The PDK used here is IHP SG13G2 with a modified .lib file: the timing, capacitance and power values were changed, while the .lef, .gds and wire RC files are unchanged. All results below are for the modified .lib, and differ from what the original PDK gives.

==> src/rtl/led_display_writer_if.sv <==
// Bus bundle for the LED / seven-segment output peripheral.
// The CPU side (master) drives address and write data; the peripheral returns registered read data.
interface led_display_writer_if;
  logic [31:0] address;
  logic        we;
  logic [31:0] data_in;
  logic [31:0] data_out;

  modport master (output address, we, data_in, input data_out);
  modport slave  (input address, we, data_in, output data_out);
endinterface

==> src/rtl/led_display_writer.sv <==
// Memory-mapped writer for the 16 board LEDs and the 8-digit multiplexed hex display,
// with registered read-back and a free-running digit scan.
module led_display_writer #(
  parameter logic [31:0] LED_ADDR    = 32'h0000_2004,
  parameter logic [31:0] SEG_ADDR    = 32'h0000_2008,
  parameter logic [31:0] DEN_ADDR    = 32'h0000_200C,
  parameter int          REFRESH_DIV = 100000
) (
  input  logic                 clk,
  input  logic                 rst,
  led_display_writer_if.slave  bus,
  output logic [15:0]          leds,
  output logic [6:0]           seg,
  output logic [7:0]           an
);

  localparam int             PW     = (REFRESH_DIV > 1) ? $clog2(REFRESH_DIV) : 1;
  localparam logic [PW-1:0]  PS_MAX = PW'(REFRESH_DIV - 1);

  logic [15:0]   led_q, led_d;
  logic [31:0]   seg_q, seg_d;
  logic [7:0]    den_q, den_d;
  logic [31:0]   data_out_q, data_out_d;
  logic [PW-1:0] prescaler_q, prescaler_d;
  logic [2:0]    digit_idx_q, digit_idx_d;

  function automatic logic [6:0] hexdec(input logic [3:0] n);
    logic [6:0] s;
    case (n)
      4'h0: s = 7'h40;  4'h1: s = 7'h79;  4'h2: s = 7'h24;  4'h3: s = 7'h30;
      4'h4: s = 7'h19;  4'h5: s = 7'h12;  4'h6: s = 7'h02;  4'h7: s = 7'h78;
      4'h8: s = 7'h00;  4'h9: s = 7'h10;  4'hA: s = 7'h08;  4'hB: s = 7'h03;
      4'hC: s = 7'h46;  4'hD: s = 7'h21;  4'hE: s = 7'h06;  default: s = 7'h0E;
    endcase
    return s;
  endfunction

  always_comb begin
    led_d       = led_q;
    seg_d       = seg_q;
    den_d       = den_q;
    data_out_d  = 32'h0;
    prescaler_d = (prescaler_q == PS_MAX) ? '0 : prescaler_q + PW'(1);
    // 3-bit index wraps 7 -> 0 on its own
    digit_idx_d = (prescaler_q == PS_MAX) ? digit_idx_q + 3'd1 : digit_idx_q;

    // Read-back uses the current (pre-write) register values.
    if (bus.address == LED_ADDR)      data_out_d = {16'h0, led_q};
    else if (bus.address == SEG_ADDR) data_out_d = seg_q;
    else if (bus.address == DEN_ADDR) data_out_d = {24'h0, den_q};

    if (bus.we) begin
      if (bus.address == LED_ADDR)      led_d = bus.data_in[15:0];
      else if (bus.address == SEG_ADDR) seg_d = bus.data_in;
      else if (bus.address == DEN_ADDR) den_d = bus.data_in[7:0];
    end
  end

  always_ff @(posedge clk) begin
    if (rst) begin
      led_q       <= 16'h0;
      seg_q       <= 32'h0;
      den_q       <= 8'hFF;
      data_out_q  <= 32'h0;
      prescaler_q <= '0;
      digit_idx_q <= 3'd0;
    end else begin
      led_q       <= led_d;
      seg_q       <= seg_d;
      den_q       <= den_d;
      data_out_q  <= data_out_d;
      prescaler_q <= prescaler_d;
      digit_idx_q <= digit_idx_d;
    end
  end

  assign bus.data_out = data_out_q;
  assign leds         = led_q;
  // Disabled slots blank the anodes but keep decoding the nibble onto seg.
  assign an           = den_q[digit_idx_q] ? ~(8'b1 << digit_idx_q) : 8'hFF;
  assign seg          = hexdec(seg_q[4*digit_idx_q +: 4]);

endmodule

==> src/flat_wrapper.sv <==
// flat-port wrapper written by rule: the top's interface ports become plain ports
module led_display_writer_flat 
#(
  parameter logic [31:0] LED_ADDR    = 32'h0000_2004,
  parameter logic [31:0] SEG_ADDR    = 32'h0000_2008,
  parameter logic [31:0] DEN_ADDR    = 32'h0000_200C,
  parameter int          REFRESH_DIV = 100000
)
  (clk, rst, leds, seg, an, bus_address, bus_we, bus_data_in, bus_data_out);
  led_display_writer_if bus_i ();
  input  logic clk;
  input  logic rst;
  output logic [15:0] leds;
  output logic [6:0] seg;
  output logic [7:0] an;
  input wire logic [$bits(bus_i.address)-1:0] bus_address;
  input wire logic [$bits(bus_i.we)-1:0] bus_we;
  input wire logic [$bits(bus_i.data_in)-1:0] bus_data_in;
  output wire logic [$bits(bus_i.data_out)-1:0] bus_data_out;
  assign bus_i.address = bus_address;
  assign bus_i.we = bus_we;
  assign bus_i.data_in = bus_data_in;
  assign bus_data_out = bus_i.data_out;
  led_display_writer #(.LED_ADDR(LED_ADDR), .SEG_ADDR(SEG_ADDR), .DEN_ADDR(DEN_ADDR), .REFRESH_DIV(REFRESH_DIV)) u_core (.clk(clk), .rst(rst), .bus(bus_i), .leds(leds), .seg(seg), .an(an));
endmodule
==> config.mk <==
export PLATFORM = ihp-sg13g2
export DESIGN_NAME = led_display_writer_flat
export DESIGN_NICKNAME = d
export VERILOG_FILES = /design/src/rtl/led_display_writer_if.sv /design/src/rtl/led_display_writer.sv /design/src/flat_wrapper.sv
export SDC_FILE = /design/constraint.sdc
export NUM_CORES = 1
export LEC_CHECK = 0
export BUFFER_PORTS_ARGS = -buffer_cell sg13g2_buf_2
export CORE_ASPECT_RATIO = 0.6
export CORE_MARGIN = 24
export CORE_UTILIZATION = 53
export CTS_BUF_LIST = sg13g2_buf_4 sg13g2_buf_8
export CTS_CLUSTER_SIZE = 6
export DETAILED_ROUTE_END_ITERATION = 6
export HOLD_SLACK_MARGIN = 0.12
export LIB_FILES = /design/modified/sg13g2_stdcell_typ_1p20V_25C.lib
export PLACE_DENSITY = 0.84
export SLEW_MARGIN = 10
export SYNTH_ARGS = -nofsm -noshare
export SYNTH_HDL_FRONTEND = slang
export SYNTH_SLANG_ARGS = --single-unit
export TNS_END_PERCENT = 10
==> constraint.sdc <==
create_clock -name clk -period 3.02 [get_ports clk]
set_clock_uncertainty 0.15 [all_clocks]
set_input_delay 0 -clock clk [delete_from_list [all_inputs] [get_ports clk]]
set_output_delay 0 -clock clk [all_outputs]
set_load 0.01 [all_outputs]
==> ihp-sg13g2_excerpts/config.mk <==
# Excerpt of ihp-sg13g2/config.mk
# A value set with ?= is a default, which the design's own settings replace.
export DONT_USE_CELLS += \
sg13g2_lgcp_1 \
sg13g2_sighold \
sg13g2_slgcp_1 \
sg13g2_dfrbp_2
export IO_PLACER_V ?= Metal2
export IO_PLACER_H ?= Metal3
export MIN_ROUTING_LAYER    ?= Metal2
export MAX_ROUTING_LAYER    ?= Metal5
==> ihp-sg13g2_excerpts/tech.lef <==
# Excerpt of ihp-sg13g2/lef/sg13g2_tech.lef
LAYER Metal1
  TYPE ROUTING ;
  DIRECTION HORIZONTAL ;
  PITCH 0.42 ;
  WIDTH 0.16 ;
END Metal1
LAYER Metal2
  TYPE ROUTING ;
  DIRECTION VERTICAL ;
  PITCH 0.48 ;
  WIDTH 0.20 ;
END Metal2
LAYER Metal3
  TYPE ROUTING ;
  DIRECTION HORIZONTAL ;
  PITCH 0.42 ;
  WIDTH 0.20 ;
END Metal3
LAYER Metal4
  TYPE ROUTING ;
  DIRECTION VERTICAL ;
  PITCH 0.48 ;
  WIDTH 0.20 ;
END Metal4
LAYER Metal5
  TYPE ROUTING ;
  DIRECTION HORIZONTAL ;
  PITCH 0.42 ;
  WIDTH 0.20 ;
END Metal5
# Excerpt of ihp-sg13g2/lef/sg13g2_stdcell.lef
SITE CoreSite
  CLASS CORE ;
  SIZE 0.48 BY 3.78 ;
END CoreSite
==> ihp-sg13g2_excerpts/setRC.tcl <==
# Excerpt of ihp-sg13g2/setRC.tcl
# Resistance in kohm and capacitance in pF, per um of wire. Final timing uses extracted values instead.
set_layer_rc -layer Metal2 -resistance 2.53519E-03 -capacitance 1.69121E-04
set_layer_rc -layer Metal3 -resistance 1.54329E-03 -capacitance 1.82832E-04
set_layer_rc -layer Metal4 -resistance 6.31424E-04 -capacitance 1.66454E-04
set_layer_rc -layer Metal5 -resistance 6.84051E-04 -capacitance 8.57431E-05
set_wire_rc -signal -resistance 2.07259E-03 -capacitance 1.73072E-04
set_wire_rc -clock -resistance 2.48603E-03 -capacitance 1.44812E-04
==> ihp-sg13g2_excerpts/modified/cells.lib <==
/* modified .lib: these are not the original PDK's values */
/* Excerpt of the modified library that the flow read. It holds, for a selection of cell families,
   the type with the most total area after synthesis (run 1). It also covers part of the worst setup
   path after layout (run 1). Some of that path's arcs have their delay table, with only the index
   points near the path's slews and loads. Further tables are examples, with their first few index
   points only. Other cells, attributes and tables are omitted. */
/* /design/modified/sg13g2_stdcell_typ_1p20V_25C.lib (modified) */
library (sg13g2_stdcell_typ_1p20V_25C) {
  delay_model : table_lookup;
  capacitive_load_unit (1,pf);
  leakage_power_unit : "1pW";
  time_unit : "1ns";
  voltage_unit : "1V";
  nom_voltage : 1.2;
  power_lut_template (POWER_7x7ds1) {
    variable_1 : input_transition_time;
    variable_2 : total_output_net_capacitance;
  }
  lu_table_template (TIMING_DELAY_7x7ds1) {
    variable_1 : input_net_transition;
    variable_2 : total_output_net_capacitance;
  }
  power_lut_template (passive_POWER_7x1ds1) {
    variable_1 : input_transition_time;
  }
  cell (sg13g2_a21oi_1) {
    area : 9.072;
    pin (Y) {
      direction : "output";
      function : "!((A1*A2)+B1)";
      timing () {
        related_pin : "A1";
        timing_sense : negative_unate;
        timing_type : combinational;
        cell_rise (TIMING_DELAY_7x7ds1) {
          index_1 ("0.0186, 0.0966");
          index_2 ("0.001, 0.0234");
          values ( \
            "0.0469102, 0.178703", \
            "0.0726478, 0.211162" \
          );
        }
      }
    }
    pin (A1) {
      direction : "input";
      capacitance : 0.00259197;
    }
    pin (A2) {
      direction : "input";
      capacitance : 0.00262256;
    }
    pin (B1) {
      direction : "input";
      capacitance : 0.00247533;
    }
  }
  cell (sg13g2_a22oi_1) {
    area : 10.8486;
    cell_leakage_power : 149.974;
    pin (Y) {
      direction : "output";
      function : "!((A1*A2)+(B1*B2))";
    }
    pin (A1) {
      direction : "input";
      capacitance : 0.0026691;
    }
    pin (A2) {
      direction : "input";
      capacitance : 0.00266229;
    }
    pin (B1) {
      direction : "input";
      capacitance : 0.00261257;
    }
    pin (B2) {
      direction : "input";
      capacitance : 0.00259324;
    }
  }
  cell (sg13g2_and2_1) {
    area : 9.072;
    cell_leakage_power : 125.225;
    pin (X) {
      direction : "output";
      function : "(A*B)";
      timing () {
        related_pin : "A";
        timing_sense : positive_unate;
        timing_type : combinational;
        cell_rise (TIMING_DELAY_7x7ds1) {
          index_1 ("0.0186, 0.0966, 0.174");
          index_2 ("0.001, 0.0234, 0.039");
          values ( \
            "0.0470712, 0.0959082, 0.126937", \
            "0.0699259, 0.119454, 0.150429", \
            "0.0849238, 0.135038, 0.166174" \
          );
        }
      }
    }
    pin (A) {
      direction : "input";
      capacitance : 0.00277139;
    }
    pin (B) {
      direction : "input";
      capacitance : 0.00276437;
    }
  }
  cell (sg13g2_buf_1) {
    area : 7.2576;
    cell_leakage_power : 67.2934;
    pin (X) {
      direction : "output";
      function : "A";
    }
    pin (A) {
      direction : "input";
      capacitance : 0.00244446;
    }
  }
  cell (sg13g2_buf_2) {
    area : 9.072;
    pin (X) {
      direction : "output";
      function : "A";
      timing () {
        related_pin : "A";
        timing_sense : positive_unate;
        timing_type : combinational;
        cell_fall (TIMING_DELAY_7x7ds1) {
          index_1 ("0.0186, 0.0966");
          index_2 ("0.001, 0.0468");
          values ( \
            "0.0390705, 0.0784435", \
            "0.0622904, 0.102495" \
          );
        }
      }
    }
    pin (A) {
      direction : "input";
      capacitance : 0.0028288;
    }
  }
  cell (sg13g2_dfrbpq_1) {
    area : 48.9888;
    cell_leakage_power : 484.99;
    pin (Q) {
      direction : "output";
      function : "IQ";
      timing () {
        related_pin : "CLK";
        timing_sense : non_unate;
        timing_type : rising_edge;
        cell_rise (TIMING_DELAY_7x7ds1) {
          index_1 ("0.0186, 0.0966, 0.174");
          index_2 ("0.001, 0.0234");
          values ( \
            "0.10004, 0.141796", \
            "0.124085, 0.166209", \
            "0.140513, 0.18256" \
          );
        }
      }
    }
    pin (CLK) {
      direction : "input";
      capacitance : 0.00301895;
      internal_power () {
        rise_power (passive_POWER_7x1ds1) {
          index_1 ("0.0186, 0.0966, 0.174");
          values ( \
            "0.00673855, 0.0065029, 0.00651901" \
          );
        }
      }
    }
    pin (D) {
      direction : "input";
      capacitance : 0.00154739;
    }
    pin (RESET_B) {
      direction : "input";
      capacitance : 0.00554446;
    }
    ff (IQ,IQN) {
      clear : "RESET_B'";
      clocked_on : "CLK";
      next_state : "D";
    }
  }
  cell (sg13g2_dlygate4sd3_1) {
    area : 16.3296;
    pin (X) {
      direction : "output";
      function : "A";
      timing () {
        related_pin : "A";
        timing_sense : positive_unate;
        timing_type : combinational;
        cell_rise (TIMING_DELAY_7x7ds1) {
          index_1 ("0.0186, 0.0966, 0.174");
          index_2 ("0.001, 0.0234, 0.039");
          values ( \
            "0.220833, 0.270691, 0.299391", \
            "0.246828, 0.296711, 0.325359", \
            "0.266031, 0.315861, 0.344634" \
          );
        }
        cell_fall (TIMING_DELAY_7x7ds1) {
          index_1 ("0.0186, 0.0966");
          index_2 ("0.001, 0.0234");
          values ( \
            "0.229715, 0.279713", \
            "0.257328, 0.307311" \
          );
        }
      }
    }
    pin (A) {
      direction : "input";
      capacitance : 0.00162189;
    }
  }
  cell (sg13g2_inv_1) {
    area : 5.4432;
    cell_leakage_power : 47.2524;
    pin (Y) {
      direction : "output";
      function : "!(A)";
      timing () {
        related_pin : "A";
        timing_sense : negative_unate;
        timing_type : combinational;
        cell_rise (TIMING_DELAY_7x7ds1) {
          index_1 ("0.0186, 0.0966, 0.174");
          index_2 ("0.001, 0.0234, 0.039");
          values ( \
            "0.0166574, 0.0687665, 0.103791", \
            "0.0322651, 0.103177, 0.139597", \
            "0.040062, 0.130434, 0.171102" \
          );
        }
      }
    }
    pin (A) {
      direction : "input";
      capacitance : 0.00237998;
    }
  }
  cell (sg13g2_mux2_1) {
    area : 18.144;
    cell_leakage_power : 194.608;
    pin (X) {
      direction : "output";
      function : "(!S*A0)+(S*A1)";
      timing () {
        related_pin : "A0";
        timing_sense : positive_unate;
        timing_type : combinational;
        cell_rise (TIMING_DELAY_7x7ds1) {
          index_1 ("0.0186, 0.0966");
          index_2 ("0.001, 0.0234, 0.039");
          values ( \
            "0.0536561, 0.101618, 0.131766", \
            "0.0777754, 0.125964, 0.156177" \
          );
        }
      }
      internal_power () {
        related_pin : "S";
        rise_power (POWER_7x7ds1) {
          index_1 ("0.0186, 0.0966");
          index_2 ("0.001, 0.0234");
          values ( \
            "0.00835063, 0.00870078", \
            "0.0082666, 0.00859899" \
          );
        }
      }
    }
    pin (A0) {
      direction : "input";
      capacitance : 0.00311422;
    }
    pin (A1) {
      direction : "input";
      capacitance : 0.00323076;
    }
    pin (S) {
      direction : "input";
      capacitance : 0.00565635;
    }
  }
  cell (sg13g2_nand2_1) {
    area : 7.2576;
    cell_leakage_power : 69.8712;
    pin (Y) {
      direction : "output";
      function : "!(A*B)";
      timing () {
        related_pin : "B";
        timing_sense : negative_unate;
        timing_type : combinational;
        cell_fall (TIMING_DELAY_7x7ds1) {
          index_1 ("0.0186, 0.0966");
          index_2 ("0.001, 0.0234");
          values ( \
            "0.0319054, 0.116639", \
            "0.0543219, 0.150205" \
          );
        }
      }
    }
    pin (A) {
      direction : "input";
      capacitance : 0.00271277;
    }
    pin (B) {
      direction : "input";
      capacitance : 0.00279943;
    }
  }
  cell (sg13g2_nor2b_1) {
    area : 9.072;
    cell_leakage_power : 140.679;
    pin (Y) {
      direction : "output";
      function : "!(A+!B_N)";
      internal_power () {
        related_pin : "B_N";
        rise_power (POWER_7x7ds1) {
          index_1 ("0.0186, 0.0966");
          index_2 ("0.001, 0.0234, 0.039");
          values ( \
            "0.00235755, 0.00244793, 0.00244148", \
            "0.00230372, 0.0024194, 0.00247002" \
          );
        }
      }
    }
    pin (A) {
      direction : "input";
      capacitance : 0.00248496;
    }
    pin (B_N) {
      direction : "input";
      capacitance : 0.00192604;
    }
  }
  cell (sg13g2_nor4_1) {
    area : 10.8864;
    pin (Y) {
      direction : "output";
      function : "!(A+B+C+D)";
      timing () {
        related_pin : "B";
        timing_sense : negative_unate;
        timing_type : combinational;
        cell_rise (TIMING_DELAY_7x7ds1) {
          index_1 ("0.0966, 0.174, 0.3294");
          index_2 ("0.001, 0.0234, 0.039");
          values ( \
            "0.119711, 0.355614, 0.517394", \
            "0.13446, 0.374098, 0.536217", \
            "0.155264, 0.409382, 0.572274" \
          );
        }
      }
    }
    pin (A) {
      direction : "input";
      capacitance : 0.00253874;
    }
    pin (B) {
      direction : "input";
      capacitance : 0.00255255;
    }
    pin (C) {
      direction : "input";
      capacitance : 0.00252648;
    }
    pin (D) {
      direction : "input";
      capacitance : 0.0024077;
    }
  }
  cell (sg13g2_o21ai_1) {
    area : 9.072;
    cell_leakage_power : 148.169;
    pin (Y) {
      direction : "output";
      function : "!((A1+A2)*B1)";
      timing () {
        related_pin : "A1";
        timing_sense : negative_unate;
        timing_type : combinational;
        cell_rise (TIMING_DELAY_7x7ds1) {
          index_1 ("0.0186, 0.0966, 0.174");
          index_2 ("0.001, 0.0234, 0.039");
          values ( \
            "0.046789, 0.156539, 0.231689", \
            "0.0667438, 0.179222, 0.25457", \
            "0.0797188, 0.198635, 0.274259" \
          );
        }
      }
    }
    pin (A1) {
      direction : "input";
      capacitance : 0.00343898;
    }
    pin (A2) {
      direction : "input";
      capacitance : 0.00340741;
    }
    pin (B1) {
      direction : "input";
      capacitance : 0.00327382;
    }
  }
  cell (sg13g2_or2_1) {
    area : 9.072;
    cell_leakage_power : 88.4691;
    pin (X) {
      direction : "output";
      function : "(A+B)";
      timing () {
        related_pin : "A";
        timing_sense : positive_unate;
        timing_type : combinational;
        cell_rise (TIMING_DELAY_7x7ds1) {
          index_1 ("0.0186, 0.0966, 0.174");
          index_2 ("0.001, 0.0234, 0.039");
          values ( \
            "0.0445297, 0.0966494, 0.130961", \
            "0.073889, 0.126422, 0.160776", \
            "0.0928226, 0.146043, 0.180364" \
          );
        }
      }
    }
    pin (A) {
      direction : "input";
      capacitance : 0.00246875;
    }
    pin (B) {
      direction : "input";
      capacitance : 0.00229712;
    }
  }
  cell (sg13g2_tiehi) {
    area : 7.2576;
    cell_leakage_power : 53.4208;
    pin (L_HI) {
      direction : "output";
      function : "1";
    }
  }
  cell (sg13g2_xnor2_1) {
    area : 14.5152;
    cell_leakage_power : 185.029;
    pin (Y) {
      direction : "output";
      function : "!(A^B)";
      timing () {
        related_pin : "A";
        timing_sense : non_unate;
        timing_type : combinational;
        cell_rise (TIMING_DELAY_7x7ds1) {
          index_1 ("0.0186, 0.0966");
          index_2 ("0.001, 0.0234");
          values ( \
            "0.0484125, 0.165909", \
            "0.0729246, 0.194539" \
          );
        }
      }
    }
    pin (A) {
      direction : "input";
      capacitance : 0.00455365;
    }
    pin (B) {
      direction : "input";
      capacitance : 0.00412153;
    }
  }
}
# results with the modified .lib
# == Cells and area after synthesis (run 1), for the excerpt's cell types ==
# synth_cell_usage
cell_type,n,area_um2
dfrbpq_1,108,5290.8
mux2_1,53,961.6
nor2b_1,57,517.1
nand2_1,32,232.2
a22oi_1,20,217.0
buf_1,24,174.2
and2_1,19,172.4
or2_1,19,172.4
a21oi_1,18,163.3
xnor2_1,8,116.1
nor4_1,6,65.3
o21ai_1,7,63.5
inv_1,10,54.4
buf_2,4,36.3
tiehi,1,7.3
other types (17),122,1525.9
all cells,508,9769.8

# == Cell delays on the worst setup path of the routed design (run 1) ==
# With extracted wires. A load is pins plus wire; the timer also models wire resistance, so a delay can differ from the table's value at that load.
# layout_path_start
kind,input to register
input_arrival_ns,0.0000
# layout_arcs
cell_type,pins,edges,input_wire_delay_ns,input_slew_ns,load_cap_pF,cell_delay_ns
dlygate4sd3_1,A to X,fall to fall,0.0001,0.0001,0.0051,0.2323
buf_2,A to X,fall to fall,0.0000,0.0273,0.0040,0.0442
nor4_1,D to Y,fall to rise,0.0000,0.0129,0.0040,0.0929
dlygate4sd3_1,A to X,rise to rise,0.0000,0.1112,0.0053,0.2599
nand2_1,A to Y,rise to fall,0.0001,0.0272,0.0201,0.1039
nor4_1,B to Y,fall to rise,0.0006,0.1207,0.0275,0.4041
buf_1,A to X,rise to rise,0.0005,0.4472,0.0241,0.1421
buf_1,A to X,rise to rise,0.0002,0.0688,0.0298,0.0991
nand2_1,B to Y,rise to fall,0.0002,0.0814,0.0041,0.0628
dlygate4sd3_1,A to X,fall to fall,0.0000,0.0371,0.0081,0.2521
a21oi_1,A1 to Y,fall to rise,0.0001,0.0328,0.0047,0.0738
dlygate4sd3_1,A to X,rise to rise,0.0000,0.0718,0.0042,0.2456
# layout_path_end
t_arrival_ns,2.0148
t_required_ns,2.9422
slack_ns,0.9274

# results with the modified .lib
==> results.py, run 1 <==
metrics = {
    "hold_path": {
        "min_to": "u_core.prescaler_q[6]",
        "min_from": "u_core.prescaler_q[6]",
        "hold_depth": 2,
        "hold_path.class": "flop to flop",
    },
    "pwr": {
        "pwr-share-seq": 0.595,
        "switching_share": 0.223,
        "p_clk_frac": 0.339,
        "powerDensity_nw_per_um2": 136,
        "combPwrFrac": 0.065,
        "p_sw_mw": 0.442,
        "leakage_nw": 292,
        "max-vdd-ir-drop_uv": 2920,
        "p_int_mw": 1.54,
    },
    "worst_setup_path": {
        "crit_chain": "dlygate4sd3_1, buf_2, nor4_1, dlygate4sd3_1, nand2_1, nor4_1, buf_1, buf_1, nand2_1, dlygate4sd3_1, a21oi_1, dlygate4sd3_1",
        "r2r_setup_slack_ps": 1490,
        "worstSetupPathType": "input port to flop",
        "start_kind": "input port",
        "cpPeakStageDelay_ps": 400,
        "crit_slowest_cell": "nor4_1",
        "required_ps": 2940,
        "rr_startpoint": "u_core.prescaler_q[2]",
        "endpoint_kind": "flop",
        "worstRegToRegCells": 6,
        "cp_common_cell": "dlygate4sd3_1",
        "rr_endpoint": "u_core.prescaler_q[16]",
        "crit_fanout": 8,
        "arrival_ps": 2010,
    },
    "synth": {
        "synth_xor_area_frac": 0.0238,
        "synthFlopType": "dfrbpq_1",
        "synth-simple-area-share": 0.207,
        "yosysMostFrequentCell": "dfrbpq_1",
        "syn_inst": 508,
        "ys_warn_count": 1,
        "yosysTopAreaCell": "dfrbpq_1",
        "muxShareOfSynthArea": 0.130,
        "netlist_area_um2": 9770,
        "synth_top_area_frac": 0.542,
        "yosysSeqAreaShare": 0.542,
        "synth_area_leaders": "dfrbpq_1 54%, mux2_1 9.8%, nor2b_1 5.3%, nor2_1 3.3%, mux4_1 3.1%",
        "ys_ff_latch": 108,
        "netlist_top_cells_count": "108 x dfrbpq_1, 57 x nor2b_1, 53 x mux2_1, 44 x nor2_1, 32 x nand2_1",
        "synth-compound-area-share": 0.0454,
        "syn_avg_cell_area_um2": 19.2,
        "synth_comb_area_leader": "simple AND/OR/NAND/NOR gates",
        "yosysUniqueCellTypes": 32,
    },
    "cts": {
        "cts_root_buffer": "buf_8",
        "cts_tree": "done",
        "post-cts-setup-buffers": 0,
        "clock_latency_ps": 140,
        "hold_buffers": 154,
        "clkSlewWorstSetupHoldPaths_ps": 20,
        "clk_path_buf_depth": 2,
        "cts_buffers": 17,
        "numClockSinks": 108,
        "htreeDepth": 4,
        "cts_resized": 0,
    },
    "floorplan": {
        "ioPinCount": 130,
        "start_util": 0.546,
        "fp.dieW_um": 223,
        "die_h_um": 153,
        "core_area_um2": 17900,
        "row_count": 27,
        "dieArea_um2": 34200,
        "tap_cells": 0,
    },
    "timing": {
        "setup_viol": 0,
        "slew_headroom": 0.732,
        "rsz0062_at_grt": "false",
        "drv_slew": 0,
        "period_share": 0.693,
        "drv_fanout": 1,
        "finalSetupTns_ps": 0,
        "max_freq_ghz": 0.478,
        "min_period_ps": 2090,
        "tightestPinTransition_ps": 672,
        "hold_violations": 0,
        "timing.final.ws_setup_ps": 927,
    },
    "finish": {
        "fillers": 583,
        "seq_area_um2": 5290,
        "fin_area_um2": 14600,
        "area_growth_pct": 49.0,
        "multiInputGateArea_um2": 3960,
        "drive_gt1_frac": 0.162,
        "final_net_count": 989,
        "diodes": 0,
    },
    "run": {
        "cap_violations": 0,
    },
    "place": {
        "dpl_cell_area_um2": 11500,
        "pre_cts_slack_ps": 1440,
        "io_buffers": 129,
        "dp_hpwl_mm": 17.0,
        "place_congestion": 0.586,
    },
    "route": {
        "post-route-drc-count": 0,
        "drt-initial-drc-count": 471,
        "dr.pass1.iters": 5,
        "drt_wl_total_mm": 26.6,
        "viasPerCell": 5.71,
        "vias": 5273,
        "ant_nets": 0,
        "wl_per_cell_um": 28.8,
    },
    "status": {
        "violations": "fanout limit",
        "status": "finished, violations left",
    },
    "global_routing": {
        "antenna_found_initial": 0,
        "grt_max_degree": 17,
        "grt_remaining_overflow": 0,
        "grt_pass1_wl_mm": 40.0,
        "grt_usage": 0.103,
        "grt_pass1_vias": 5376,
    },
}
-- layout make-up --
class | instances | area share
tie cells | 108 | 0.0538
inverters | 10 | 0.00374
flip-flops and latches | 108 | 0.363
clock buffers | 17 | 0.0275
repair buffers | 326 | 0.278
clock inverters | 4 | 0.00150
multi-input cells | 351 | 0.272
-- power by group through the flow --
| stage | Clock (mW) | Sequential [mW] | Combinational (mW) |
|---|---|---|---|
| detailed placement | 0 | 1.19 | 0.0774 |
| CTS | 0.674 | 1.18 | 0.116 |
| global placement | 0 | 1.19 | 0.0744 |
| finish | 0.672 | 1.18 | 0.129 |
| floorplan | 0 | 1.19 | 0.0418 |
| global route | 0.727 | 1.18 | 0.140 |
-- state kept, by name, indices dropped and copies added, names as in the netlist --
name                 flops
u_core.digit_idx_q       3
u_core.seg_q            32
u_core.bus.data_out     32
u_core.leds             16
u_core.prescaler_q      17
u_core.den_q             8
-- stage by stage --
step / instances / hold WS [ps] / utilization / power, mW
after floorplan: 615 / -64.3 / - / 1.23
after global placement: 744 / -19.6 / 0.645 / 1.26
after detailed placement: 744 / -18.0 / 0.645 / 1.26
after CTS: 919 / 56.2 / 0.810 / 1.97
after global routing: 924 / 131 / 0.814 / 2.05
final: 924 / 111 / 0.814 / 1.98
-- worst max-delay path, delay by kind of cell --
| kind | cells | cell delay (ps) |
|---|---|---|
| compound gates | 1 | 70 |
| buf+inv | 7 | 1270 |
| simple gates | 4 | 650 |
-- kinds of logic (layout without fill, tap and decap cells) --
logic type      Yosys count  in the layout
flops                   108            108
other cells               1            108
buf+inv                  48            357
mux                      61             61
simple gates            229            229
compound gates           45             45
xor+xnor                 16             16
-- cells in the final DEF (no fill, tap or decap), drive strengths merged, types with 20 or more instances in the layout --
master / n
nor2: 44
tiehi: 108
dfrbpq: 108
a22oi: 20
nor2b: 58
buf: 184
dlygate4sd3: 159
mux2: 53
nand2: 32
-- worst max-delay path by stage --
stage	slack [ps]	startpoint	cells past startpoint	endpoint
after detailed placement	1440	bus_address[23]	6	u_core.den_q[7]
final	930	bus_address[15]	12	u_core.seg_q[26]
after CTS	1130	bus_address[15]	12	u_core.seg_q[22]
after global routing	850	bus_address[15]	12	u_core.seg_q[26]
after floorplan	2070	u_core.prescaler_q[2]	6	u_core.digit_idx_q[2]
after global placement	1500	bus_address[31]	6	u_core.den_q[7]
-- routing by layer --
| layer | GRT usage | vias to the layer above | wire length (um) |
|---|---|---|---|
| Metal3 | 0.140 | 261 | 10300 |
| Metal2 | 0.279 | 2474 | 14400 |
| Metal1 | - | 2533 | - |
| Metal4 | 0.00961 | 5 | 1950 |
| Metal5 | 0 | - | 22 |
(Power assumes the default switching activity.)
==> run 2, diff against run 1 <==
--- a/config.mk
+++ b/config.mk
@@ -8,7 +8,7 @@
 export BUFFER_PORTS_ARGS = -buffer_cell sg13g2_buf_2
 export CORE_ASPECT_RATIO = 0.6
 export CORE_MARGIN = 24
-export CORE_UTILIZATION = 53
+export CORE_UTILIZATION = 51
 export CTS_BUF_LIST = sg13g2_buf_4 sg13g2_buf_8
 export CTS_CLUSTER_SIZE = 6
 export DETAILED_ROUTE_END_ITERATION = 6
==> constraint.sdc (replaced) <==
create_clock -name clk -period 1.9 [get_ports clk]
set_clock_uncertainty 0.15 [all_clocks]
set_input_delay 0 -clock clk [delete_from_list [all_inputs] [get_ports clk]]
set_output_delay 0 -clock clk [all_outputs]
set_load 0.01 [all_outputs]
# results with the modified .lib
==> results.py, run 2 (synthesis gave the netlist of run 1 again) <==
metrics = {
    "status": {
        "status": "finished, violations left",
        "violations": "fanout limit",
    },
    "global_routing": {
        "grt_usage": 0.0985,
        "grt_pass1_vias": 5247,
        "antenna_found_initial": 0,
        "grt_remaining_overflow": 0,
        "grt_max_degree": 17,
        "grt_pass1_wl_mm": 38.9,
    },
    "timing": {
        "finalSetupTns_ps": 0,
        "tightestPinTransition_ps": 395,
        "timing.final.ws_setup_ps": 38.8,
        "min_period_ps": 1860,
        "drv_slew": 0,
        "rsz0062_at_grt": "false",
        "hold_violations": 0,
        "slew_headroom": 0.843,
        "setup_viol": 0,
        "drv_fanout": 1,
        "period_share": 0.980,
        "max_freq_ghz": 0.537,
    },
    "worst_setup_path": {
        "endpoint_kind": "flop",
        "worstSetupPathType": "input port to flop",
        "cpPeakStageDelay_ps": 250,
        "start_kind": "input port",
        "crit_slowest_cell": "dlygate4sd3_1",
        "crit_chain": "dlygate4sd3_1, buf_2, nor2_1, dlygate4sd3_1, nand4_1, buf_1, buf_1, nor4_2, buf_1, buf_1, nand2_1, dlygate4sd3_1, a21oi_1, dlygate4sd3_1",
        "required_ps": 1820,
        "arrival_ps": 1780,
        "crit_fanout": 8,
    },
    "place": {
        "dp_hpwl_mm": 17.4,
        "pre_cts_slack_ps": 509,
        "io_buffers": 129,
        "dpl_cell_area_um2": 11600,
        "place_congestion": 0.543,
    },
    "cts": {
        "cts_root_buffer": "buf_8",
        "clkSlewWorstSetupHoldPaths_ps": 20,
        "cts_tree": "done",
        "clk_path_buf_depth": 2,
        "cts_buffers": 17,
        "numClockSinks": 108,
        "clock_latency_ps": 150,
        "htreeDepth": 4,
    },
    "pwr": {
        "fin_total_pwr_mw": 3.15,
        "max-vdd-ir-drop_uv": 3410,
        "switching_share": 0.224,
        "powerDensity_nw_per_um2": 217,
        "p_int_mw": 2.45,
        "combPwrFrac": 0.067,
        "p_clk_frac": 0.339,
        "p_sw_mw": 0.707,
        "leakage_nw": 305,
        "pwr-share-seq": 0.594,
    },
    "run": {
        "cap_violations": 0,
    },
    "floorplan": {
        "start_util": 0.536,
        "die_h_um": 155,
        "fp.dieW_um": 227,
        "dieArea_um2": 35200,
        "ioPinCount": 130,
        "tap_cells": 0,
        "row_count": 27,
        "core_area_um2": 18200,
    },
    "route": {
        "viasPerCell": 5.74,
        "drt-initial-drc-count": 450,
        "post-route-drc-count": 0,
        "ant_nets": 0,
        "drt_wl_total_mm": 26.7,
        "dr.pass1.iters": 5,
        "wl_per_cell_um": 28.9,
        "vias": 5311,
    },
    "finish": {
        "fin_area_um2": 14600,
        "layout_common_cells": "156 x dlygate4sd3_1, 130 x buf_2, 108 x dfrbpq_1, 108 x tiehi, 57 x nor2b_1",
        "final_util": 0.799,
        "mostFrequentLayoutCell": "dlygate4sd3_1",
        "area_growth_pct": 49.0,
        "final_net_count": 991,
        "diodes": 0,
        "drive_gt1_frac": 0.164,
    },
    "hold_path": {
        "hold_path.class": "flop to flop",
    },
}
==> run 2: final cells by class <==
cell class | instances | area, um2
clock buffers | 17 | 401
clock inverters | 4 | 21.8
fillers | 644 | 3670
inverters | 10 | 54.4
multi-input cells | 351 | 3980
flip-flops and latches | 108 | 5290
tie cells | 108 | 784
repair buffers | 328 | 4030
==> run 2: path summary, 6_finish.rpt <==
path                            slack [ps]               endpoint                   from  cells past startpoint
worst max-delay path                    40       u_core.seg_q[21]        bus_address[20]                     14
worst min-delay path                   110  u_core.prescaler_q[9]  u_core.prescaler_q[9]                      2
worst max register to register         600  u_core.digit_idx_q[2]  u_core.prescaler_q[1]                      5
worst min register to register         110  u_core.prescaler_q[9]  u_core.prescaler_q[9]                      2
==> run 2: power groups by stage <==
stage / sequential (mW) / clock, mW / combinational [mW]
final: 1.87 / 1.07 / 0.212
after global routing: 1.87 / 1.17 / 0.230
after CTS: 1.87 / 1.06 / 0.192
after detailed placement: 1.89 / 0 / 0.124
after global placement: 1.89 / 0 / 0.120
after floorplan: 1.89 / 0 / 0.0664
==> run 2: routing by layer <==
metal	GRT usage	wire (um)
Metal5	0	26
Metal3	0.132	9760
Metal4	0.0101	2270
Metal2	0.270	14700
==> run 2: per-stage QoR <==
stage	hold WS (ps)	cells
floorplan	-64.3	615
detailed placement	-12.1	746
global route	127	926
global placement	-21.3	746
finish	107	926
CTS	98.8	921
==> run 2: what timing repair did <==
action                                  CTS  global route
hold buffers                            154             2
endpoints found under the hold margin   108             2
endpoints found under the setup margin    0            22
setup buffers                             0             3
gates resized for setup                   0             1
==> run 2: worst max-delay path: cells and delay by family <==
| kind | cells | cell delay (ps) |
|---|---|---|
| simple gates | 4 | 360 |
| compound gates | 1 | 80 |
| buf+inv | 9 | 1330 |
==> run 3, diff against run 2 <==
--- a/config.mk
+++ b/config.mk
@@ -6,7 +6,6 @@
 export NUM_CORES = 1
 export LEC_CHECK = 0
 export BUFFER_PORTS_ARGS = -buffer_cell sg13g2_buf_2
-export CORE_ASPECT_RATIO = 0.6
 export CORE_MARGIN = 24
 export CORE_UTILIZATION = 51
 export CTS_BUF_LIST = sg13g2_buf_4 sg13g2_buf_8
# results with the modified .lib
==> results.py, run 3 (synthesis gave the netlist of run 1 again) <==
metrics = {
    "worst_setup_path": {
        "crit_path_end": "u_core.seg_q[30]",
        "endpoint_kind": "flop",
        "required_ps": 1890,
        "r2r_setup_slack_ps": 620,
        "setup.worst_path.start": "bus_address[20]",
        "arrival_ps": 1820,
        "start_kind": "input port",
        "rr_endpoint": "u_core.digit_idx_q[2]",
        "worstRegToRegCells": 5,
        "rr_startpoint": "u_core.prescaler_q[2]",
        "worstSetupPathType": "input port to flop",
        "crit_fanout": 7,
    },
    "global_routing": {
        "grt_remaining_overflow": 0,
        "grt_pass1_vias": 5418,
        "antenna_found_initial": 0,
        "grt_usage": 0.106,
        "grt_max_degree": 17,
        "grt_pass1_wl_mm": 41.1,
    },
    "pwr": {
        "pwr-share-seq": 0.591,
        "combPwrFrac": 0.071,
        "powerDensity_nw_per_um2": 214,
        "p_clk_frac": 0.338,
        "max-vdd-ir-drop_uv": 3870,
        "p_sw_mw": 0.733,
        "switching_share": 0.231,
        "p_int_mw": 2.44,
        "leakage_nw": 301,
    },
    "cts": {
        "htreeDepth": 4,
        "clock_latency_ps": 210,
        "numClockSinks": 108,
        "clkSlewWorstSetupHoldPaths_ps": 20,
        "cts_root_buffer": "buf_4",
        "cts_buffers": 17,
        "clk_path_buf_depth": 2,
        "cts_tree": "done",
    },
    "timing": {
        "finalSetupTns_ps": 0,
        "tightestPinTransition_ps": 341,
        "setup_viol": 0,
        "slew_headroom": 0.864,
        "rsz0062_at_grt": "true",
        "drv_slew": 0,
        "hold_violations": 0,
        "min_period_ps": 1830,
        "period_share": 0.964,
        "drv_fanout": 1,
        "max_freq_ghz": 0.546,
        "hold_slack_ps": 97.6,
    },
    "status": {
        "status": "finished, violations left",
        "violations": "fanout limit",
    },
    "route": {
        "drt_wl_total_mm": 29.2,
        "drt-initial-drc-count": 438,
        "drt-metal2-wl_mm": 15.8,
        "route.metal3.wl_mm": 10.6,
        "ant_nets": 0,
        "wl_per_cell_um": 31.0,
        "wl_metal4_mm": 2.79,
        "vias": 5514,
        "post-route-drc-count": 0,
        "dr.pass1.iters": 5,
        "viasPerCell": 5.86,
    },
    "floorplan": {
        "fp.dieW_um": 186,
        "row_count": 35,
        "core_area_um2": 18300,
        "dieArea_um2": 34700,
        "die_h_um": 186,
        "ioPinCount": 130,
        "start_util": 0.534,
        "tap_cells": 0,
    },
    "place": {
        "place_congestion": 0.550,
        "io_buffers": 129,
        "dpl_cell_area_um2": 11600,
        "dp_hpwl_mm": 16.5,
    },
    "finish": {
        "final_util": 0.810,
        "mostFrequentLayoutCell": "dlygate4sd3_1",
        "diodes": 0,
        "final_net_count": 1006,
        "fin_area_um2": 14800,
        "drive_gt1_frac": 0.167,
        "area_growth_pct": 51.6,
        "fillers": 608,
        "layout_common_cells": "172 x dlygate4sd3_1, 135 x buf_2, 108 x dfrbpq_1, 108 x tiehi, 57 x nor2b_1",
    },
    "run": {
        "cap_violations": 0,
    },
    "hold_path": {
        "hold_path.class": "flop to flop",
    },
}
## run 3: timing repair
item | 4_1_cts | 5_1_grt
setup endpoints to repair | 0 | 19
gates resized for setup | 0 | 3
hold buffers | 154 | 18
endpoints found under the hold margin | 108 | 18
setup buffers | 0 | 3
## run 3: critical path: stages
cell	delay [ps]
dlygate4sd3_1	240
buf_2	50
nor2_1	40
dlygate4sd3_1	230
nand4_1	160
nor4_2	220
buf_2	120
buf_1	100
nand2_1	70
dlygate4sd3_1	250
a21oi_1	80
dlygate4sd3_1	260
## run 3: worst min path at each step
stage,startpoint,endpoint,cells after the start
after floorplan,bus_data_in[17],u_core.seg_q[17],2
after global placement,bus_data_in[26],u_core.seg_q[26],3
after detailed placement,bus_data_in[16],u_core.seg_q[16],3
after CTS,u_core.seg_q[30],u_core.bus.data_out[30],1
after global routing,u_core.seg_q[8],u_core.bus.data_out[8],2
final,u_core.prescaler_q[12],u_core.prescaler_q[12],2
## run 3: area by class of cell
cell class,instances,area [um2],area share
clock inverter,4,21.8,0.00147
clock buffer,17,392,0.0265
inverter,10,54.4,0.00367
sequential,108,5290,0.357
tie,108,784,0.0529
multi-input combinational,351,3980,0.268
timing repair buffer,343,4290,0.290
## run 3: power by group through the flow
| stage | Combinational [mW] | Clock [mW] | Sequential, mW |
|---|---|---|---|
| global placement | 0.118 | 0 | 1.89 |
| finish | 0.224 | 1.07 | 1.87 |
| global route | 0.242 | 1.15 | 1.87 |
| floorplan | 0.0664 | 0 | 1.89 |
| CTS | 0.195 | 1.05 | 1.87 |
| detailed placement | 0.121 | 0 | 1.89 |
## run 3: through the flow
stage	cells	setup slack [ps]	total power, mW
final	941	67.9	3.17
after global routing	941	-4.81	3.27
after CTS	920	14.0	3.11
after detailed placement	745	495	2.01
after global placement	745	564	2.00
after floorplan	615	946	1.95
## run 3: routing by layer
layer   global-route usage  vias up  share of wire
Metal1                   -     2566              -
Metal4              0.0165        4          0.096
Metal2               0.290     2616           0.54
Metal3               0.138      328           0.36
Metal5                   0        -        0.00092
